--- src/rtl/dropout_grad_gate.sv ---
// Backward-pass dropout gate: queues forward keep-masks in a FIFO and applies the head
// mask to the returning gradient stream, with inverted-dropout rescaling and saturation.
module dropout_grad_gate #(
    parameter int N_NEURONS   = 8,
    parameter int DATA_W      = 8,
    parameter int MASK_DEPTH  = 4,
    parameter int SCALE_SHIFT = 1
) (
    input  logic                 clk,
    input  logic                 rst_n,
    input  logic                 ena,
    input  logic                 mask_wr,
    input  logic [N_NEURONS-1:0] mask_in,
    input  logic                 grad_valid,
    input  logic [DATA_W-1:0]    grad_in,
    output logic                 grad_ready,
    output logic                 out_valid,
    output logic [DATA_W-1:0]    out_data,
    output logic                 out_last,
    input  logic                 out_ready,
    output logic                 fifo_empty,
    output logic                 fifo_full,
    output logic                 overflow
);
    localparam int IW = (N_NEURONS > 1) ? $clog2(N_NEURONS) : 1;
    localparam int AW = (MASK_DEPTH > 1) ? $clog2(MASK_DEPTH) : 1;
    localparam int CW = $clog2(MASK_DEPTH + 1);
    localparam int WW = DATA_W + SCALE_SHIFT;
    localparam logic signed [WW-1:0] SAT_MAX = WW'((1 << (DATA_W - 1)) - 1);
    localparam logic signed [WW-1:0] SAT_MIN = ~SAT_MAX;

    typedef enum logic {S_WAIT, S_STREAM} state_t;

    state_t               r_state;
    logic [IW-1:0]        r_idx;
    logic [N_NEURONS-1:0] r_mem [MASK_DEPTH];
    logic [AW-1:0]        r_wp, r_rp;
    logic [CW-1:0]        r_cnt;
    logic                 r_ovf;
    logic                 r_out_valid, r_out_last;
    logic [DATA_W-1:0]    r_out_data;

    logic                 w_accept, w_last, w_pop, w_push, w_full, w_empty;
    logic [CW-1:0]        w_cnt_nxt;
    logic [N_NEURONS-1:0] w_head;
    logic signed [WW-1:0] w_wide;
    logic [DATA_W-1:0]    w_sat, w_elem;

    assign w_full     = (r_cnt == CW'(MASK_DEPTH));
    assign w_empty    = (r_cnt == '0);
    assign grad_ready = (r_state == S_STREAM) && ena && (!r_out_valid || out_ready);
    assign w_accept   = grad_valid && grad_ready;
    assign w_last     = (r_idx == IW'(N_NEURONS - 1));
    assign w_pop      = w_accept && w_last;
    // A push into a full FIFO is only legal when the head retires in the same cycle.
    assign w_push     = ena && mask_wr && (!w_full || w_pop);
    assign w_cnt_nxt  = r_cnt + CW'(w_push) - CW'(w_pop);

    assign w_head = r_mem[r_rp];
    assign w_wide = {{SCALE_SHIFT{grad_in[DATA_W-1]}}, grad_in} <<< SCALE_SHIFT;

    always_comb begin
        w_sat = w_wide[DATA_W-1:0];
        if (w_wide > SAT_MAX)      w_sat = SAT_MAX[DATA_W-1:0];
        else if (w_wide < SAT_MIN) w_sat = SAT_MIN[DATA_W-1:0];
    end

    assign w_elem = w_head[r_idx] ? w_sat : '0;

    always_ff @(posedge clk) begin
        if (w_push) r_mem[r_wp] <= mask_in;
    end

    always_ff @(posedge clk or negedge rst_n) begin
        if (!rst_n) begin
            r_wp  <= '0;
            r_rp  <= '0;
            r_cnt <= '0;
            r_ovf <= 1'b0;
        end else begin
            if (w_push) r_wp <= r_wp + AW'(1);
            if (w_pop)  r_rp <= r_rp + AW'(1);
            r_cnt <= w_cnt_nxt;
            if (ena && mask_wr && w_full && !w_pop) r_ovf <= 1'b1;
        end
    end

    always_ff @(posedge clk or negedge rst_n) begin
        if (!rst_n) begin
            r_state     <= S_WAIT;
            r_idx       <= '0;
            r_out_valid <= 1'b0;
            r_out_data  <= '0;
            r_out_last  <= 1'b0;
        end else begin
            case (r_state)
                S_WAIT: begin
                    r_idx <= '0;
                    if (!w_empty) r_state <= S_STREAM;
                end
                S_STREAM: begin
                    if (w_accept) begin
                        if (w_last) begin
                            r_idx <= '0;
                            if (w_cnt_nxt == '0) r_state <= S_WAIT;
                        end else begin
                            r_idx <= r_idx + IW'(1);
                        end
                    end
                end
                default: r_state <= S_WAIT;
            endcase

            if (w_accept) begin
                r_out_valid <= 1'b1;
                r_out_data  <= w_elem;
                r_out_last  <= w_last;
            end else if (out_ready) begin
                r_out_valid <= 1'b0;
            end
        end
    end

    assign out_valid  = r_out_valid;
    assign out_data   = r_out_data;
    assign out_last   = r_out_last;
    assign fifo_empty = w_empty;
    assign fifo_full  = w_full;
    assign overflow   = r_ovf;
endmodule

--- config.mk ---
export PLATFORM = ihp-sg13g2
export DESIGN_NAME = dropout_grad_gate
export DESIGN_NICKNAME = d
export VERILOG_FILES = /design/src/rtl/dropout_grad_gate.sv
export SDC_FILE = /design/constraint.sdc
export NUM_CORES = 1
export LEC_CHECK = 0
export BUFFER_PORTS_ARGS = -buffer_cell sg13g2_buf_2
export CAP_MARGIN = 20
export CORE_UTILIZATION = 46
export DETAILED_ROUTE_END_ITERATION = 16
export PLACE_DENSITY = 0.73
export SLEW_MARGIN = 40
export SYNTH_ARGS = -nofsm -noshare
export SYNTH_HDL_FRONTEND = slang
export SYNTH_SLANG_ARGS = --single-unit
--- constraint.sdc ---
create_clock -name clk -period 1.6 [get_ports clk]
set_input_delay 0.08 -clock clk [delete_from_list [all_inputs] [get_ports clk]]
set_output_delay 0.08 -clock clk [all_outputs]
set_load 0.1 [all_outputs]
Word-level counts from Yosys, hierarchy flattened. Memory sizes are Yosys's and may differ from the RTL's. Index checks and enable logic that the tools add are counted.

Memories: 1. Bits in registers: 22. Memory bits (writable): 32. Input port bits: 22.

$add $sub $neg: 5. Equality and inequality tests: 3. Order comparisons: 3. Mux-type cells: 17. Bitwise gates (word level): 1. Reduce and logical (&&, ||, !) cells: 16.

Memories: r_mem (words 4, width 8, read ports 1, clocked after memory_dff 0, write ports 1, RTL line 36) `logic [N_NEURONS-1:0] r_mem [MASK_DEPTH];`.

Operator list (count): two-way mux 8 bit (3); > comparator 9 x 8 -> 1 bit, second input constant (1); less-than comparator 9 x 8 -> 1 bit, second input constant (1); two-way mux 1 bit (9); logical AND 1 bit (8); equality test 3 bit, second input constant (2); zero test 3 bit (2); two-way mux 3 bit (2); one-hot mux 3 bit (2 select lines) (1); adder 2 x 1 -> 2 bit, second input constant (2); less-than comparator 3 x 4 -> 1 bit, second input constant (1); adder 3 x 1 -> 3 bit (1); adder 3 x 1 -> 3 bit, second input constant (1); binary-select mux 1 bit (select 3 bit) (1); zero test 1 bit (3); subtractor 3 x 1 -> 3 bit (1); logical OR 1 bit (2); inequality test 2 x 1 -> 1 bit, second input constant (1); one-hot mux 1 bit (2 select lines) (1); nonzero test 2 bit (1); NOT 1 bit (1).

Depth between registers and ports, before layout. Gate-level depths: netlist of run 1.

Depth after elaboration: 14. Depth in mapped cells: 8. Mapped depth without buffers: 6.

Worst setup path after synthesis of run 1. OpenSTA, ideal clock, no wires.

Path type: register -> register. Start point: register r_out_valid, in the netlist out_valid. End point: register r_out_data[7], in the netlist out_data[7]. Arrival time: 1281 ps. Stages on the path, launching flop included: 6. Library setup time: 117 ps. Required time: 1483 ps. Path slack: 202 ps. Cells stage by stage: dfrbpq_1 nand2b_2 and3_2 nand2_1 a221oi_1 a21o_1.

Longest elaborated chain between the ends: 4.

RTL lines: start, declared (RTL line 40) `logic r_out_valid, r_out_last;`; start signal, assigned (RTL line 92) `r_out_valid <= 1'b0;`; start signal, assigned (RTL line 115) `r_out_valid <= 1'b1;`; start signal, assigned (RTL line 119) `r_out_valid <= 1'b0;`; zero test 1 bit (RTL line 51) `assign grad_ready = (r_state == S_STREAM) && ena && (!r_out_valid || out_ready);`; logical OR 1 bit (RTL line 51); logical AND 1 bit (RTL line 51); named net grad_ready (RTL line 16) `output logic grad_ready,`; logical AND 1 bit (RTL line 52) `assign w_accept = grad_valid && grad_ready;`; end signal, assigned (RTL line 116) `r_out_data <= w_elem;`; end, declared (RTL line 41) `logic [DATA_W-1:0] r_out_data;`.

The timed path passes the listed nets, and every way through them passes these cells. A chain may end at the register's enable or synchronous reset.

Worst setup path in the final report of run 1.
Start point: register r_rp[1]. End point: register r_out_data[7], in the netlist out_data[7].

Longest elaborated chain between the ends: 4.

RTL lines: start, declared (RTL line 37) `logic [AW-1:0] r_wp, r_rp;`; start signal, assigned (RTL line 82) `if (w_pop) r_rp <= r_rp + AW'(1);`; memory (4 x 8 bit); binary-select mux 1 bit (select 3 bit) (RTL line 68) `assign w_elem = w_head[r_idx] ? w_sat : '0;`; two-way mux 1 bit (not written as such) (RTL line 68); two-way mux 8 bit (RTL line 68).

No other way between the ends. The select of a mux whose other input is x is not followed.

==> results of run 1 <==
==> kinds of logic after synthesis <==
kind of cell	after synthesis	share of synthesized area, %
AOI/OAI and AO/OA	26	6.42
xor gates and xnor gates	10	2.97
buffers and inverters	20	5.19
DFF	54	54.1
muxes	44	18.4
other	1	0.148
and+or+nand+nor	68	12.8
==> flip-flops by register name, summed over array words and instances, names as in the netlist <==
signal	cells
out_data	8
r_idx	3
r_cnt	3
r_state	1
out_valid	1
out_last	1
r_wp	2
overflow	1
r_mem	32
r_rp	2
==> area by class of cell <==
| class | instances | area [µm²] | area share (%) |
|---|---|---|---|
| clock buffer | 9 | 131 | 2.39 |
| inverter | 5 | 27.2 | 0.498 |
| clock inverter | 2 | 10.9 | 0.199 |
| multi-input combinational | 148 | 1980 | 36.3 |
| timing repair buffer | 50 | 432 | 7.91 |
| sequential | 54 | 2650 | 48.4 |
| tie | 32 | 232 | 4.25 |
==> how the worst max path moves through the flow <==
| stage | to | cells after the start | startpoint | slack [ps] |
|---|---|---|---|---|
| after floorplan | out_data[7] | 5 | out_valid | 200 |
| after global placement | r_mem[2][1] | 7 | out_ready | 290 |
| after detailed placement | out_data[7] | 5 | r_rp[1] | 230 |
| after CTS | out_data[5] | 7 | r_rp[1] | 220 |
| after global routing | out_data[3] | 7 | r_rp[1] | 120 |
| final | out_data[7] | 5 | r_rp[1] | 190 |
==> worst reg2reg max path: stages (launching register included) <==
cell and delay (ps):
dfrbpq_1 250, buf_1 200, mux4_1 270, a22oi_1 250, a221oi_1 190, a21o_1 150
==> per-stage QoR <==
| stage | setup WS (ps) | cell area [µm²] |
|---|---|---|
| 5_1_grt | 123 | 5460 |
| 6_report | 192 | 5460 |
| 3_3_place_gp | 287 | 5320 |
| 4_1_cts | 222 | 5460 |
| 3_5_place_dp | 233 | 5320 |
| 2_1_floorplan | 202 | 5110 |
==> synth_stat cells <==
cell / count
nand2_1: 12
nor2_1: 4
nand4_1: 3
buf_8: 2
a22oi_1: 1
tiehi: 1
nand2b_1: 12
and3_1: 2
buf_2: 2
buf_4: 6
and4_1: 3
mux2_1: 39
a21o_1: 9
a21oi_1: 2
a21oi_2: 1
xnor2_1: 9
and3_2: 1
mux4_1: 5
dfrbpq_1: 54
nand2b_2: 1
a221oi_1: 7
o21ai_1: 6
inv_1: 5
xor2_1: 1
nand3_1: 16
or2_1: 1
buf_1: 4
buf_16: 1
and2_1: 5
nor3_1: 4
nor2b_1: 4
==> where the power goes <==
group / switching, mW / internal, mW
Sequential: 0.279 / 2.66
Combinational: 0.842 / 0.613
Clock: 0.281 / 0.211
==> metal layers <==
metal	vias up	track usage, %	wire length [µm]
Metal1	963	-	-
Metal3	18	9.51	3610
Metal4	0	0	67
Metal5	-	0	0
Metal2	772	15.1	4290
==> results.toml, run 1 <==
[worst_hold_path]
holdPathEnd = "out_data[7]"
hold_path_class = "in2reg"
hold_depth = 2
hp-start = "grad_in[7]"

[cts]
clkTransAtPathRegs_ps = 50
cts_tree = "built"
clk_latency_ps = 240
htree_levels = 3
cts.sinks = 54
cts-root-buf = "buf_4"
clk_path_buf_depth = 2
cts_resized = 0
cts_hold_buf = 0
postCtsSetupRepairBufs = 0
numCtsBuffers = 9

[yosys]
postSynthCellCount = 223
syn-cell-area_um2 = 4890
synth_top_cells_by_area = "dfrbpq_1 (54%), mux2_1 (14%), mux4_1 (3.9%), nand3_1 (3.0%), xnor2_1 (2.7%)"
ys_seq_area_share_pct = 54.1
synth.avg_cell_area_um2 = 21.9
yosys.area.top_type = "dfrbpq_1"
synth_top_area_share_pct = 54.1
ys_warn_count = 1
yosys.cell_types.count = 31
ys_ff_latch = 54

[routing]
first_iter_violations = 82
viasPerCell = 5.84
antenna_left = 0
drc_errors = 0
drt_wl_total_um = 7960
first_pass_iters = 4
vias = 1753
wire_per_inst_um = 26.5

[die]
start_util_pct = 48.4
taps = 0
die_h_um = 138
ios = 36
num_rows = 26
core_area_um2 = 10100
die-area_um2 = 19100
die_w_um = 138

[grt]
grt_pass1_wl_um = 12500
antenna_found_initial = 0
grt-ovfl-total = 0
first_global_vias = 1905
grt_usage_pct = 5.99
grt_max_degree = 9

[layout]
final_cell_mix = "dfrbpq_1 (54), mux2_1 (39), buf_2 (38)"
utilization_pct = 54.1
final_common_cell = "dfrbpq_1"
n_fill_cell = 568
antennaDiodeCount = 0
areaGrowthSynthToFinish_pct = 11.7
final_cells = 300
drive_gt1_share_pct = 16.7
layout.nets = 322

[timing]
slew_headroom_pct = 87.8
maxSlewViolCount = 0
holdWs_ps = 39.7
hold_viol = 0
finalSetupTns_ps = 0
post-route-min-period_ps = 1410
skew_ps = 5.75
rsz0062_at_grt = "false"
tightest_slew_ps = 307
fmax_ghz = 0.710
setup_violations = 0
timing.final.crit_share_pct = 88.0
drv_fanout = 0

[setup_path]
worstSetupPathType = "reg2reg"
r2r_slack_ps = 190
worstSetupEndpointType = "register"
crit_required_ps = 1730
r2r_cells = 5
critical_path_arrival_ps = 1540
crit-reg2reg-launch = "r_rp[1]"
cp_num_buf_inv = 1
cpMaxStageDelayCell = "mux4_1"
crit_path_cell_trace = "buf_1 > mux4_1 > a22oi_1 > a221oi_1 > a21o_1"
timing.rr.end = "out_data[7]"
start_kind = "register"
crit_fanout = 7
crit_family = "compound AO/OA/AOI/OAI gates"
critPathMaxStageDelay_ps = 270

[placement]
place_congestion = 0.482
dp.final_hpwl_um = 6020
io_buffers = 35
placedCellCount = 289

[run_status]
status = "finished clean"

[pwr]
vdd_drop_max_v = 0.00759
p_total_mw = 4.88
p_leak_nw = 314
power_density_nw_per_um2 = 894

[job]
maxCapViolations = 0
Power figures use the tool's default switching activity.
==> run 2, diff against run 1 <==
--- a/config.mk
+++ b/config.mk
@@ -8,8 +8,10 @@
 export BUFFER_PORTS_ARGS = -buffer_cell sg13g2_buf_2
 export CAP_MARGIN = 20
 export CORE_UTILIZATION = 46
+export CTS_BUF_LIST = sg13g2_buf_8 sg13g2_buf_16
 export DETAILED_ROUTE_END_ITERATION = 16
 export PLACE_DENSITY = 0.73
+export SKIP_CTS_REPAIR_TIMING = 1
 export SLEW_MARGIN = 40
 export SYNTH_ARGS = -nofsm -noshare
 export SYNTH_HDL_FRONTEND = slang
==> run 2 against run 1 <==
Effect of this change:
- largest cell class unchanged
- clock-buffer cell count stayed put
- cell count stayed put
- die area stayed put
- largest power group unchanged
- via count hardly changed
- global-route usage hardly changed
- flip-flop and latch count stayed put
- core utilization is 0.81 points higher
- highest routed layer unchanged
- cell area is 1.5% higher
- combinational power hardly changed
- non-clock buffer count stayed put
- sequential share of layout area is 0.71 points lower
- critical path depth stayed put
- critical endpoint unchanged
==> results.toml, run 2 (same netlist as run 1, synthesis figures left out) <==
[die]
core_area_um2 = 10100
ios = 36
die_h_um = 138
taps = 0
start_util_pct = 48.4
die-area_um2 = 19100
die_w_um = 138
num_rows = 26

[cts]
clk_path_buf_depth = 2
cts.sinks = 54
clkTransAtPathRegs_ps = 30
cts_tree = "built"
cts-root-buf = "buf_8"
htree_levels = 3
clk_latency_ps = 170
numCtsBuffers = 9

[routing]
viasPerCell = 5.84
first_pass_iters = 4
antenna_left = 0
drc_errors = 0
drt_wl_total_um = 7920
first_iter_violations = 55
wire_per_inst_um = 26.4
vias = 1752

[setup_path]
worstSetupEndpoint = "out_data[7]"
crit-reg2reg-launch = "r_rp[1]"
timing.rr.end = "out_data[7]"
start_kind = "register"
r2r_slack_ps = 220
crit_fanout = 7
startpoint = "r_rp[1]"
worstSetupPathType = "reg2reg"
crit_required_ps = 1660
worstSetupEndpointType = "register"
critical_path_arrival_ps = 1440
r2r_cells = 5

[layout]
utilization_pct = 54.9
final_cell_mix = "dfrbpq_1 (54), mux2_1 (39), buf_2 (38)"
n_fill_cell = 557
areaGrowthSynthToFinish_pct = 13.4
multi_input_area_um2 = 1980
largest_reg_flops = 32
final_common_cell = "dfrbpq_1"
layout.nets = 322
drive_gt1_share_pct = 16.7
final_area_um2 = 5540
regArea_um2 = 2650
antennaDiodeCount = 0
top_register = "r_mem"

[timing]
fmax_ghz = 0.723
holdWs_ps = 108
rsz0062_at_grt = "false"
maxSlewViolCount = 0
setup_violations = 0
timing.final.crit_share_pct = 86.5
slew_headroom_pct = 88.4
tightest_slew_ps = 290
post-route-min-period_ps = 1380
drv_fanout = 0
hold_viol = 0
finalSetupTns_ps = 0
skew_ps = 2.85

[run_status]
status = "finished clean"

[pwr]
p_clk_share_pct = 14.2
p_leak_nw = 314
p_sw_mw = 1.42
power.internal_mw = 3.69
vdd_drop_max_v = 0.00760
power_density_nw_per_um2 = 923
swShare_pct = 27.8
pwr-share-seq_pct = 57.4
combPwrFrac_pct = 28.4

[grt]
grt_pass1_wl_um = 12500
grt_usage_pct = 5.99
antenna_found_initial = 0
grt_max_degree = 9
first_global_vias = 1914
grt-ovfl-total = 0

[placement]
io_buffers = 35
dp.final_hpwl_um = 6020
place_congestion = 0.482
dpl_cell_area_um2 = 5320

[job]
maxCapViolations = 0

[worst_hold_path]
hp-start = "grad_in[7]"
hold_path_class = "in2reg"
run 2: cell types whose count changed in the layout (fill, tap and decap cells not counted):
cell | before | now
buf_4 | 9 | 0
buf_8 | 0 | 9
run 2: worst min path at each step:
stage	endpoint	slack, ps	cells after the start
floorplan	out_data[0]	180	0
global placement	overflow	270	1
detailed placement	overflow	280	1
CTS	out_data[7]	90	2
global route	out_data[7]	90	2
finish	out_data[7]	110	2
run 2: power groups by stage:
stage,Clock [mW],Sequential [mW],Combinational [mW]
3_5_place_dp,0,2.97,1.45
5_1_grt,0.800,3.00,1.57
2_1_floorplan,0,3.19,0.914
4_1_cts,0.753,2.95,1.46
6_report,0.725,2.94,1.45
3_3_place_gp,0,2.95,1.43
run 2: layout make-up:
| cell class | instances | share of cell area (%) |
|---|---|---|
| clock buffers | 9 | 3.83 |
| flip-flops and latches | 54 | 47.7 |
| repair buffers | 50 | 7.79 |
| multi-input cells | 148 | 35.8 |
| inverters | 5 | 0.491 |
| tie cells | 32 | 4.19 |
| clock inverters | 2 | 0.196 |
run 2: critical path, cell delays in order (launching register included):
cell and delay [ps]:
dfrbpq_1 230, buf_1 200, mux4_1 270, a22oi_1 240, a221oi_1 180, a21o_1 150
run 2: metal layers:
metal / share of wire (%) / vias to the layer above / routed length (µm) / GRT usage, %
Metal1: - / 966 / - / -
Metal2: 53 / 772 / 4190 / 14.7
Metal3: 46 / 14 / 3680 / 9.84
Metal4: 0.59 / 0 / 47 / 0
Metal5: 0 / - / 0 / 0
run 2: through the flow:
step	cells	total power [mW]	worst slack, ps
global placement	289	4.38	287
finish	300	5.12	216
global route	300	5.36	139
detailed placement	289	4.42	233
floorplan	254	4.10	202
CTS	300	5.17	231
==> run 3, diff against run 2 <==
--- a/config.mk
+++ b/config.mk
@@ -10,7 +10,7 @@
 export CORE_UTILIZATION = 46
 export CTS_BUF_LIST = sg13g2_buf_8 sg13g2_buf_16
 export DETAILED_ROUTE_END_ITERATION = 16
-export PLACE_DENSITY = 0.73
+export PLACE_DENSITY = 0.76
 export SKIP_CTS_REPAIR_TIMING = 1
 export SLEW_MARGIN = 40
 export SYNTH_ARGS = -nofsm -noshare
==> constraint.sdc (replaced) <==
create_clock -name clk -period 1.25 [get_ports clk]
set_input_delay 0.0625 -clock clk [delete_from_list [all_inputs] [get_ports clk]]
set_output_delay 0.0625 -clock clk [all_outputs]
set_load 0.1 [all_outputs]
==> run 3 against run 2 <==
Effect of this change:
- via count grew 6.9%
- sequential share of layout area is 1.4 points lower
- critical path depth is the same
- largest power group unchanged
==> results.toml, run 3 (same netlist as run 1, synthesis figures left out) <==
[die]
num_rows = 26
die-area_um2 = 19100
start_util_pct = 48.4
taps = 0
die_h_um = 138
ios = 36
die_w_um = 138
core_area_um2 = 10100

[timing]
maxSlewViolCount = 0
fmax_ghz = 0.848
slew_headroom_pct = 91.2
timing.final.crit_share_pct = 94.3
finalSetupTns_ps = 0
drv_fanout = 0
tightest_slew_ps = 221
skew_ps = 4.34
hold_viol = 0
post-route-min-period_ps = 1180
setup_violations = 0
setup_ws_ps = 71.3

[layout]
n_fill_cell = 534
final_area_um2 = 5720
areaGrowthSynthToFinish_pct = 17.0
final_cell_mix = "dfrbpq_1 (51), buf_2 (43), mux2_1 (39)"
drive_gt1_share_pct = 21.6
utilization_pct = 56.7
final_common_cell = "dfrbpq_1"
largest_reg_flops = 32
antennaDiodeCount = 0
layout.nets = 332
top_register = "r_mem"

[pwr]
power_density_nw_per_um2 = 1170
vdd_drop_max_v = 0.00964
p_leak_nw = 308
p_total_mw = 6.68

[placement]
post-place-ws_ps = -23.3
dpl_cell_area_um2 = 5420
dp.final_hpwl_um = 5980
place_congestion = 0.501
io_buffers = 35

[routing]
first_pass_iters = 4
viasPerCell = 5.95
drt_wl_total_um = 8020
first_iter_violations = 104
antenna_left = 0
drc_errors = 0
vias = 1873
wire_per_inst_um = 25.5

[job]
maxCapViolations = 0

[cts]
cts-root-buf = "buf_8"
cts.sinks = 54
clkTransAtPathRegs_ps = 30
cts_tree = "built"
clk_latency_ps = 180
htree_levels = 3
clk_path_buf_depth = 2
numCtsBuffers = 9

[setup_path]
cpMaxStageDelayCell = "dfrbpq_2"
start_kind = "register"
r2r_slack_ps = 70
worstSetupPathType = "reg2reg"
crit_fanout = 7
worstSetupEndpointType = "register"
crit_path_cell_trace = "mux4_1 > nand2_1 > and4_2 > a221oi_1 > a21o_1"
r2r_cells = 5
crit_required_ps = 1310
crit-reg2reg-launch = "r_rp[0]"
critPathMaxStageDelay_ps = 230
timing.rr.end = "out_data[0]"
critical_path_arrival_ps = 1240

[run_status]
status = "finished clean"

[grt]
first_global_vias = 2012
grt-ovfl-total = 0
grt_max_degree = 9
grt_usage_pct = 6.09
antenna_found_initial = 0
grt_pass1_wl_um = 12900

[worst_hold_path]
hold_path_class = "in2async"
## run 3: area by class of cell
class                      count  area, µm²  area share (%)
inverter                       5       29.0           0.507
tie                           32        232            4.06
clock inverter                 7       38.1           0.666
timing repair buffer          60        568            9.93
sequential                    54       2650            46.3
multi-input combinational    148       1990            34.8
clock buffer                   9        212            3.71
## run 3: worst max-delay path by stage
stage / start / endpoint / slack [ps] / cells after the start
after floorplan: r_cnt[0] / fifo_empty / 20 / 1
after global placement: r_rp[0] / out_data[7] / -3 / 5
after detailed placement: r_rp[0] / out_data[7] / -20 / 5
after CTS: r_rp[0] / out_data[7] / -40 / 5
after global routing: r_rp[1] / out_data[5] / -6 / 6
final: r_rp[0] / out_data[0] / 70 / 5
## run 3: through the flow
step	hold slack, ps	std cells
2_1_floorplan	160	254
3_3_place_gp	256	298
3_5_place_dp	257	298
4_1_cts	67.9	314
5_1_grt	67.0	315
6_report	75.0	315
## run 3: power by group
group	total, mW	switching (mW)	internal [mW]
Clock	0.979	0.431	0.547
Sequential	3.74	0.332	3.41
Combinational	1.96	1.11	0.845
Total	6.68	1.88	4.80
## run 3: worst max-delay path: cells and delay by family (launching register included)
family	cells	cell delay (ps)
compound gates	2	360
simple gates	2	240
mux	1	230
flops	1	230
## run 3: routing by layer
| layer | vias to the layer above | part of all wire (%) | wire length (µm) | track usage (%) |
|---|---|---|---|---|
| Metal1 | 990 | - | - | - |
| Metal2 | 852 | 51 | 4130 | 15.0 |
| Metal3 | 31 | 46 | 3690 | 9.80 |
| Metal4 | 0 | 2.5 | 199 | 0.268 |
| Metal5 | - | 0 | 0 | 0 |
